[src/rtl/id_ex_reg.sv]
`timescale 1ns/1ps
// -----------------------------------------------------------------------------
// id_ex_reg -- ID/EX pipeline register with load-use hazard detection
//
// Captures the decoded instruction (register numbers, operands, immediate and
// control bits) from the decode slot into the execute slot. When the execute
// slot holds a load whose destination feeds the decode instruction, a single
// bubble is inserted and the upstream stages are told to hold.
//
// Optional feature macro: LOAD_USE_DETECT_EN
//   defined   : load-use hazard detection, bubble insertion, bubble_count.
//   undefined : no hazard logic; stall_upstream = ex_hold, bubble_count = 0.
//
// Ports:
//   clk, reset          clock; asynchronous active-high reset
//   id_valid            decode slot holds a real instruction
//   id_Rn/Rm/Rd         decoded register numbers (5 bits)
//   id_ReadData1/2      register file read data (WIDTH)
//   id_Imm              sign-extended immediate (WIDTH)
//   id_RegWrite..ALUSrc decoded control bits; id_ALUOp 3-bit ALU op
//   flush               squash the decode-slot instruction (taken branch)
//   ex_hold             downstream stall; hold the stage contents
//   ex_*                registered stage contents
//   stall_upstream      combinational; PC and IF/ID must hold this cycle
//   bubble_count        saturating count of inserted load-use bubbles
//
// Handshake: the decode slot offers an instruction whenever id_valid=1; it is
// consumed on a rising edge only when stall_upstream=0 and flush=0. While
// stall_upstream=1 the producer must keep the same instruction presented.
// -----------------------------------------------------------------------------
module id_ex_reg #(
    parameter int WIDTH     = 64,
    parameter int CNT_WIDTH = 16
) (
    input  logic                 clk,
    input  logic                 reset,
    input  logic                 id_valid,
    input  logic [4:0]           id_Rn,
    input  logic [4:0]           id_Rm,
    input  logic [4:0]           id_Rd,
    input  logic [WIDTH-1:0]     id_ReadData1,
    input  logic [WIDTH-1:0]     id_ReadData2,
    input  logic [WIDTH-1:0]     id_Imm,
    input  logic                 id_RegWrite,
    input  logic                 id_MemRead,
    input  logic                 id_MemWrite,
    input  logic                 id_MemToReg,
    input  logic                 id_ALUSrc,
    input  logic [2:0]           id_ALUOp,
    input  logic                 flush,
    input  logic                 ex_hold,
    output logic                 ex_valid,
    output logic [4:0]           ex_Rn,
    output logic [4:0]           ex_Rm,
    output logic [4:0]           ex_Rd,
    output logic [WIDTH-1:0]     ex_ReadData1,
    output logic [WIDTH-1:0]     ex_ReadData2,
    output logic [WIDTH-1:0]     ex_Imm,
    output logic                 ex_RegWrite,
    output logic                 ex_MemRead,
    output logic                 ex_MemWrite,
    output logic                 ex_MemToReg,
    output logic                 ex_ALUSrc,
    output logic [2:0]           ex_ALUOp,
    output logic                 stall_upstream,
    output logic [CNT_WIDTH-1:0] bubble_count
);

    localparam logic [4:0] ZERO_REG = 5'd31;

    logic hazard;

`ifdef LOAD_USE_DETECT_EN
    // A load in EX whose destination is a source of the ID instruction.
    // Register 31 reads as zero, so it never creates a dependency. A flush
    // squashes the ID instruction, so its dependency no longer matters.
    assign hazard = ex_valid & ex_MemRead & id_valid & ~flush
                  & (ex_Rd != ZERO_REG)
                  & ((ex_Rd == id_Rn) | (ex_Rd == id_Rm));
`else
    assign hazard = 1'b0;
`endif

    assign stall_upstream = ex_hold | hazard;

    // Priority per edge: flush > ex_hold > hazard > load.
    // Flush and bubble both kill the instruction (valid/controls) but leave
    // the data fields untouched; the bubble clears ex_MemRead, so the hazard
    // cannot persist beyond one cycle.
    always_ff @(posedge clk or posedge reset) begin
        if (reset) begin
            ex_valid     <= 1'b0;
            ex_RegWrite  <= 1'b0;
            ex_MemRead   <= 1'b0;
            ex_MemWrite  <= 1'b0;
            ex_MemToReg  <= 1'b0;
            ex_ALUSrc    <= 1'b0;
            ex_ALUOp     <= 3'b000;
            ex_Rn        <= ZERO_REG;
            ex_Rm        <= ZERO_REG;
            ex_Rd        <= ZERO_REG;
            ex_ReadData1 <= '0;
            ex_ReadData2 <= '0;
            ex_Imm       <= '0;
        end else if (flush || (!ex_hold && hazard)) begin
            ex_valid     <= 1'b0;
            ex_RegWrite  <= 1'b0;
            ex_MemRead   <= 1'b0;
            ex_MemWrite  <= 1'b0;
            ex_MemToReg  <= 1'b0;
            ex_ALUSrc    <= 1'b0;
            ex_ALUOp     <= 3'b000;
        end else if (!ex_hold) begin
            // An empty decode slot loads as a clean no-op.
            ex_valid     <= id_valid;
            ex_RegWrite  <= id_valid & id_RegWrite;
            ex_MemRead   <= id_valid & id_MemRead;
            ex_MemWrite  <= id_valid & id_MemWrite;
            ex_MemToReg  <= id_valid & id_MemToReg;
            ex_ALUSrc    <= id_valid & id_ALUSrc;
            ex_ALUOp     <= id_valid ? id_ALUOp : 3'b000;
            ex_Rn        <= id_Rn;
            ex_Rm        <= id_Rm;
            ex_Rd        <= id_Rd;
            ex_ReadData1 <= id_ReadData1;
            ex_ReadData2 <= id_ReadData2;
            ex_Imm       <= id_Imm;
        end
    end

`ifdef LOAD_USE_DETECT_EN
    // Counts only bubbles actually inserted; saturates at all-ones.
    always_ff @(posedge clk or posedge reset) begin
        if (reset) begin
            bubble_count <= '0;
        end else if (!flush && !ex_hold && hazard && (bubble_count != '1)) begin
            bubble_count <= bubble_count + CNT_WIDTH'(1);
        end
    end
`else
    assign bubble_count = '0;
`endif

endmodule

[config.mk]
export PLATFORM = ihp-sg13g2
export DESIGN_NAME = id_ex_reg
export DESIGN_NICKNAME = d
export VERILOG_FILES = /design/src/rtl/id_ex_reg.sv
export SDC_FILE = /design/constraint.sdc
export NUM_CORES = 1
export LEC_CHECK = 0
export ABC_AREA = 1
export BUFFER_PORTS_ARGS = -buffer_cell sg13g2_buf_2
export CAP_MARGIN = 20
export CORE_MARGIN = 22
export CORE_UTILIZATION = 49
export CTS_CLUSTER_DIAMETER = 100
export DETAILED_ROUTE_END_ITERATION = 8
export GPL_ROUTABILITY_DRIVEN = 0
export HOLD_SLACK_MARGIN = 0.08
export PLACE_DENSITY = 0.81
export SLEW_MARGIN = 10
export SYNTH_ARGS = -nofsm -noshare
export SYNTH_HDL_FRONTEND = slang
export SYNTH_SLANG_ARGS = --single-unit
export TNS_END_PERCENT = 5
[constraint.sdc]
create_clock -name clk -period 5.7 [get_ports clk]
set_clock_uncertainty 0.05 [all_clocks]
set_input_delay 0.285 -clock clk [delete_from_list [all_inputs] [get_ports clk]]
set_output_delay 0.285 -clock clk [all_outputs]
set_load 0.05 [all_outputs]
==> Word level (Yosys, flattened, before mapping) <==
Cells that the tools add are included.
{ "totals": {"ff_bits": 216, "inputBits": 220, "output_inout_bits": 233, "word_cells": 37} }
{ "classes": {"n_eq_ne": 1, "n_mux": 15, "bitwise_logic": 7, "n_reduce_logical": 1} }
{ "op_table": {"columns": ["operator", "n"], "rows": [
  ["2-to-1 mux 1 bit", 12],
  ["2-to-1 mux 3 bit", 3],
  ["AND 1 bit", 5],
  ["!= test 2 bit, second input constant", 1],
  ["inverter 1 bit", 2],
  ["AND reduction 2 bit", 1]
]} }

==> Longest topological paths before layout <==
Gate-level depths: netlist of the first run.
{ "depth": {"ltp_word": 3, "ltp_mapped": 6} }

==> Worst setup path before layout of the first run <==
No wires, ideal clock.
{ "synth_path": {"kind": "input port to flip-flop", "startpoint": "input port flush", "endpoint": "register ex_Imm[0]", "setup_time_ps": 127, "arrival_ps": 695, "required_time_ps": 5523, "slack_ps": 4829, "cell_stages": 6, "n_path_buf": 3, "cell_sequence": "nor2_2 -> buf_8 -> buf_16 -> buf_16 -> nand2_2 -> o21ai_1"} }
{ "synth_between": {"elab_chain_len": 2} }
{ "synth_rtl": {"columns": ["element", "line_no", "source"], "rows": [
  ["from (decl)", "50", "input logic flush,"],
  ["inverter 1 bit (no source line)", null, null],
  ["AND reduction 2 bit (no source line)", null, null],
  ["to (signal assigned)", "127", "ex_Imm <= id_Imm;"],
  ["to (decl)", "58", "output logic [WIDTH-1:0] ex_Imm,"]
]} }
Every way passes these cells.
A chain may end at the register's enable or synchronous reset.

==> flow_metrics.py, run 1 <==
metrics = {
    "synth": {
        "yosysSeqAreaShare_pct": 61.7,
        "netlist_area_before_placement_um2": 17100,
        "synthDominantAreaCellType": "dfrbpq_1",
        "post-synth-top-count-cell": "dfrbpq_1",
        "post_synth_main_area_contributors": "dfrbpq_1 62%, o21ai_1 10%, inv_1 6.6%, nand2_2 6.4%, nand2_1 4.7%",
        "synthesis.yosys.warnings": 1,
        "flip_flop_cell_with_the_highest_count_after_synthesis": "dfrbpq_1",
        "synthesis.area_per_instance_um2": 18.4,
        "synth.cells.most_frequent": "216 x dfrbpq_1, 208 x inv_1, 192 x o21ai_1",
        "yosys_register_bits": 216,
        "synth_cell_type_count": 16,
        "synth_top_area_share_pct": 61.7,
        "netlist_instances": 934,
    },
    "finish": {
        "design.final.nets": 1701,
        "final_cells": 1480,
        "insertedDiodeCount": 0,
        "drive_above_1_share_pct": 38.5,
        "layout-area-overhead-vs-synth_pct": 30.0,
        "layout.core_utilization_pct": 64.4,
    },
    "critical_path": {
        "worstSetupEndpointType": "async pin",
        "critical_path_cell_by_cell": "buf_2 -> inv_1 -> buf_1 -> buf_1 -> buf_1 -> buf_1 -> buf_1 -> buf_1",
        "slowest_stage": "buf_1",
        "setup.worst_path.start_class": "input port",
        "dominant_delay_contributor_by_cell_family_on_the_critical_path": "buffers and inverters",
        "critical_path_required_ns": 5.75,
        "critical_path_buf_inv_count": 8,
        "timing.critical_path.mode_cell": "buf_1",
        "cp_data_arrival_time_ns": 1.86,
        "crit_type": "in2async",
        "cpPeakStageDelay_ns": 0.27,
        "crit_path_max_fanout": 8,
    },
    "clocking": {
        "clkTransAtPathRegs_ns": 0.03,
        "cts-htree-levels": 2,
        "cts_buffer_depth": 3,
        "cts_resized": 0,
        "clock_sink_count": 216,
        "clock_latency_ns": 0.30,
        "tritoncts": "built",
        "cts-buffers-inserted": 32,
        "clk_root_buffer_cell": "buf_8",
    },
    "drt": {
        "drt_first_pass_iters": 4,
        "drt_first_iter_violations": 377,
        "detailroute.via_count": 7772,
        "routed_via_density": 5.25,
        "postRouteAntennaNets": 0,
        "route.final.wire_length_mm": 42.6,
        "drc": 0,
        "detail_routed_net_length_per_standard_cell_um": 28.8,
    },
    "place": {
        "placed_instance_count": 1424,
        "io_buffers": 436,
        "preCtsSetupSlack_ns": 3.63,
        "hpwlAfterDp_mm": 35.5,
    },
    "sta": {
        "setup_tns_ns": 0,
        "setup_viols_final": 0,
        "max_slew_margin_pct": 90.5,
        "max_fanout_violation_count": 0,
        "hold_slack_ns": 0.0972,
        "drv_slew": 0,
        "final.period_utilization_pct": 31.6,
        "unrepaired_setup_endpoints_after_global_routing": "false",
        "final_period_minus_worst_setup_slack_ns": 1.80,
        "fmaxAchievable_mhz": 555,
        "max_slew.worst_pin.slew_ns": 0.237,
        "hold_viol": 0,
        "worst_slack_ns": 3.90,
    },
    "die": {
        "io-pin-count": 453,
        "die_area_um2": 53400,
        "dieWidth_um": 231,
        "row_count": 49,
        "die_h_um": 231,
        "tapCellCount": 0,
        "floorplan.initialDensity_pct": 49.6,
        "core_region_area_um2": 34600,
    },
    "global_routing": {
        "vias_in_the_first_global_route": 7951,
        "number_of_antenna_violations_at_the_first_check_in_global_routing": 0,
        "grt_overflow_total": 0,
        "grt_start_max_net_pins": 9,
        "global_route_wire_length_before_repair_mm": 60.7,
        "track_usage_pct": 10.0,
    },
    "power_and_ir_drop": {
        "power.ir.vdd_worst_mv": 4.48,
        "power_report.internal_total_uw": 3250,
        "pwr-share-clk_pct": 27.9,
        "gate_power_share_pct": 17.4,
        "p_per_area_nw_per_um2": 191,
        "netSwitchingFraction_pct": 23.5,
        "total_leakage_power_uw": 0.953,
        "p_seq_share_pct": 54.7,
        "netSwitchingPower_uw": 998,
    },
    "run_status": {
        "status": "completed",
    },
    "run": {
        "maxCapViolCount": 0,
    },
    "worst_hold_path": {
        "hold_path.class": "in2reg",
    },
}
## metrics by stage
step	power [uW]	instance area [um^2]
floorplan	2850	17200
global placement	3050	20500
detailed placement	3060	20500
CTS	4260	22200
global route	4360	22300
finish	4250	22300
## final cells by class
type                    instances  area (um^2)
tie cells                      16          116
clock buffers                  33         1390
multi-input cells             443         3970
flip-flops and latches        216        10600
inverters                     208         1130
fillers                      1629        12300
repair buffers                564         5090
## cells by family (layout without fill, tap and decap cells)
family | after synthesis | count (layout) | share of synthesized area (%)
buffers and inverters | 274 | 805 | 15.0
other | 1 | 16 | 0.0423
AND/OR/NAND/NOR | 236 | 236 | 12.2
flip-flops | 216 | 216 | 61.7
AO/OA/AOI/OAI | 207 | 207 | 11.0
## state kept, by name (all words and copies together), names as in the netlist
register      flops
ex_ALUSrc         1
ex_Rm             5
ex_valid          1
ex_ReadData2     64
ex_ReadData1     64
ex_Imm           64
ex_MemToReg       1
ex_MemRead        1
ex_ALUOp          3
ex_MemWrite       1
ex_Rd             5
ex_RegWrite       1
ex_Rn             5
## power by group through the flow
stage               Clock, uW  Combinational, uW  Sequential, uW
floorplan                   0                213            2630
global placement            0                717            2330
detailed placement          0                729            2330
CTS                      1200                738            2320
global route             1240                781            2340
finish                   1180                740            2320
## tightest hold or removal path, stage by stage
cell     delay, ns
buf_2         0.06
nand2_1       0.03
o21ai_1       0.04
## repair_timing
| item | CTS | global route |
|---|---|---|
| endpoints found under the hold margin | 16 | 7 |
| setup buffers | 0 | 0 |
| hold buffers | 16 | 7 |
| setup endpoints to repair | 0 | 0 |
## placed cells by master (no fill, tap or decap)
master / instances
buf_1: 105
buf_16: 28
tielo: 16
dlygate4sd3_1: 23
a21oi_1: 15
dfrbpq_1: 216
nand2_2: 100
buf_2: 436
buf_8: 5
o21ai_1: 192
nand3_1: 8
inv_1: 208
nor2_1: 15
nor2_2: 1
nor2b_1: 1
nand2_1: 111
## layer usage
| metal | global-route usage [%] | wire (um) | vias to the layer above |
|---|---|---|---|
| Metal5 | 0 | 0 | - |
| Metal2 | 22.4 | 20700 | 3579 |
| Metal4 | 0.416 | 1030 | 0 |
| Metal1 | - | - | 4063 |
| Metal3 | 17.8 | 20900 | 130 |
## worst paths after layout
check                                             start                      endpoint  slack (ns)  depth (start not counted)
min reg2reg                ex_ReadData1[36]$_DFFE_PP0P_  ex_ReadData1[36]$_DFFE_PP0P_        0.24                          2
max                                               reset        ex_Imm[27]$_DFFE_PP0P_        3.90                          8
min                                    id_ReadData2[22]  ex_ReadData2[22]$_DFFE_PP0P_         0.1                          3
max in group clk                                ex_hold  ex_ReadData1[55]$_DFFE_PP0P_        3.93                         10
min in group asynchronous                         reset  ex_ReadData1[45]$_DFFE_PP0P_        0.27                          2
max reg2reg                ex_ReadData2[27]$_DFFE_PP0P_  ex_ReadData2[27]$_DFFE_PP0P_        5.14                          2
No activity file was read; power rests on OpenSTA's default activity.
==> run 2, diff against run 1 <==
CORE_UTILIZATION = 44   (was 49)
PLACE_DENSITY = 0.77   (was 0.81)
clock period = 1.5 ns   (was 5.7 ns; I/O delays follow)
==> flow_metrics.py, run 2 (same netlist as run 1, synthesis figures left out) <==
metrics = {
    "run_status": {
        "status": "completed",
    },
    "critical_path": {
        "timing.reg2reg.setup_slack_ns": 0.90,
        "setup.worst_path.start_class": "input port",
        "reg2reg_to": "ex_Imm[57]$_DFFE_PP0P_",
        "crit_path_end": "ex_RegWrite$_DFFE_PP0P_",
        "slowest_stage": "dlygate4sd3_1",
        "timing.critical_path.mode_cell": "buf_1",
        "crit_path_max_fanout": 8,
        "critical_path_required_ns": 1.63,
        "critical_path_cell_by_cell": "buf_2 -> nor2_2 -> buf_8 -> buf_1 -> buf_1 -> nand3_1 -> dlygate4sd3_1 -> nand2_1",
        "cpPeakStageDelay_ns": 0.41,
        "worstSetupEndpointType": "register",
        "crit_type": "in2reg",
        "rr_worst_depth": 2,
        "timing.critical_path.from": "ex_hold",
        "cp_data_arrival_time_ns": 1.37,
        "timing.rr.start": "ex_Imm[57]$_DFFE_PP0P_",
    },
    "die": {
        "dieWidth_um": 241,
        "floorplan.initialDensity_pct": 44.2,
        "die_h_um": 241,
        "core_region_area_um2": 38800,
        "tapCellCount": 0,
        "io-pin-count": 453,
        "die_area_um2": 58300,
        "row_count": 52,
    },
    "sta": {
        "max_fanout_violation_count": 0,
        "setup_viols_final": 0,
        "fmaxAchievable_mhz": 802,
        "max_slew.worst_pin.slew_ns": 0.233,
        "unrepaired_setup_endpoints_after_global_routing": "false",
        "drv_slew": 0,
        "hold_viol": 0,
        "max_slew_margin_pct": 90.7,
        "final.period_utilization_pct": 83.1,
        "setup_tns_ns": 0,
        "final_period_minus_worst_setup_slack_ns": 1.25,
    },
    "clocking": {
        "clock_latency_ns": 0.29,
        "cts-buffers-inserted": 32,
        "cts_buffer_depth": 3,
        "tritoncts": "built",
        "clk_root_buffer_cell": "buf_8",
        "cts-htree-levels": 2,
        "clkTransAtPathRegs_ns": 0.03,
        "clock_sink_count": 216,
    },
    "power_and_ir_drop": {
        "p_seq_share_pct": 53.1,
        "power_report.internal_total_uw": 12600,
        "p_per_area_nw_per_um2": 645,
        "netSwitchingPower_uw": 4040,
        "gate_power_share_pct": 19.6,
        "total_leakage_power_uw": 1.10,
        "netSwitchingFraction_pct": 24.2,
        "power.ir.vdd_worst_mv": 11.5,
        "pwr-share-clk_pct": 27.3,
    },
    "finish": {
        "insertedDiodeCount": 0,
        "multiInputGateArea_um2": 3970,
        "layout-area-overhead-vs-synth_pct": 50.7,
        "drive_above_1_share_pct": 35.0,
        "final_cells": 1705,
        "sequential_cell_area_um2": 10600,
        "design.final.nets": 1926,
        "biggestRegsByFlops": "ex_Imm: 64 flops, ex_ReadData1: 64 flops, ex_ReadData2: 64 flops",
        "mostFrequentLayoutCell": "buf_2",
        "number_of_filler_instances_in_the_final_layout": 1566,
        "final_cell_mix": "453 x buf_2, 219 x dlygate4sd3_1, 216 x dfrbpq_1",
    },
    "run": {
        "maxCapViolCount": 0,
    },
    "drt": {
        "detailroute.via_count": 9430,
        "postRouteAntennaNets": 0,
        "detail_routed_net_length_per_standard_cell_um": 31.8,
        "drc": 0,
        "drt_first_iter_violations": 679,
        "routed_via_density": 5.53,
        "drt_first_pass_iters": 5,
        "route.final.wire_length_mm": 54.2,
    },
    "global_routing": {
        "grt_overflow_total": 0,
        "grt_start_max_net_pins": 9,
        "track_usage_pct": 11.9,
        "vias_in_the_first_global_route": 9435,
        "number_of_antenna_violations_at_the_first_check_in_global_routing": 0,
        "global_route_wire_length_before_repair_mm": 78.0,
    },
    "worst_hold_path": {
        "hold_path.class": "in2reg",
    },
    "place": {
        "io_buffers": 436,
        "placed_instance_count": 1453,
        "hpwlAfterDp_mm": 36.1,
    },
}
-- run 2: cell count changes in the layout (fill, tap and decap cells not counted), sizes merged --
cell | before | now
dlygate4sd3 | 23 | 219
buf | 574 | 603
-- run 2: routing by layer --
layer / routed length, um / up-vias / GRT usage (%)
Metal5: 49 / - / 0
Metal4: 3280 / 4 / 1.11
Metal3: 23700 / 461 / 18.2
Metal1: - / 4521 / -
Metal2: 27200 / 4444 / 29.7
-- run 2: worst max-delay path, delay by kind of cell --
family / cells / cell delay [ns]
buffers and inverters: 5 / 0.98
AND/OR/NAND/NOR: 3 / 0.32
-- run 2: power by group through the flow --
stage / clock network [uW] / registers, uW / logic, uW
2_1_floorplan: 0 / 9920 / 810
3_3_place_gp: 0 / 8860 / 2760
3_5_place_dp: 0 / 8880 / 2800
4_1_cts: 4560 / 8830 / 3170
5_1_grt: 4760 / 8900 / 3430
6_report: 4560 / 8850 / 3260
-- run 2: metrics by stage --
step,hold WS (ns),power [uW],cell area (um^2),worst slack (ns),utilization (%)
after floorplan,0.0971,10700,17300,0.218,-
final,0.0993,16700,25800,0.253,66.6
after global routing,0.114,17100,25800,0.149,66.6
after CTS,0.0843,16600,25800,0.321,66.6
after global placement,0.156,11600,20900,0.411,53.8
after detailed placement,0.164,11700,20900,0.324,53.8
-- run 2: worst min-delay path by stage --
stage / from / endpoint / slack, ns / depth (start not counted)
final: id_valid / ex_ALUSrc$_DFFE_PP0P_ / 0.1 / 4
after global routing: id_valid / ex_ALUOp[0]$_DFFE_PP0P_ / 0.11 / 4
after CTS: id_valid / ex_ALUSrc$_DFFE_PP0P_ / 0.08 / 4
after detailed placement: id_Rn[4] / ex_Rn[4]$_DFFE_PP1P_ / 0.16 / 2
after global placement: id_Rm[1] / ex_Rm[1]$_DFFE_PP1P_ / 0.16 / 2
after floorplan: id_Rd[0] / ex_Rd[0]$_DFFE_PP1P_ / 0.1 / 1
-- run 2: layout make-up --
class	count	share of cell area, %
sequential	216	41.0
clock buffer	33	5.37
tie	16	0.449
inverter	208	4.40
timing repair buffer	789	33.4
multi-input combinational	443	15.4
-- run 2: timing repair --
item / in CTS / in global routing
hold buffers: 219 / 0
setup buffers: 0 / 0
endpoints found under the hold margin: 215 / 0
resized for setup: 0 / 0
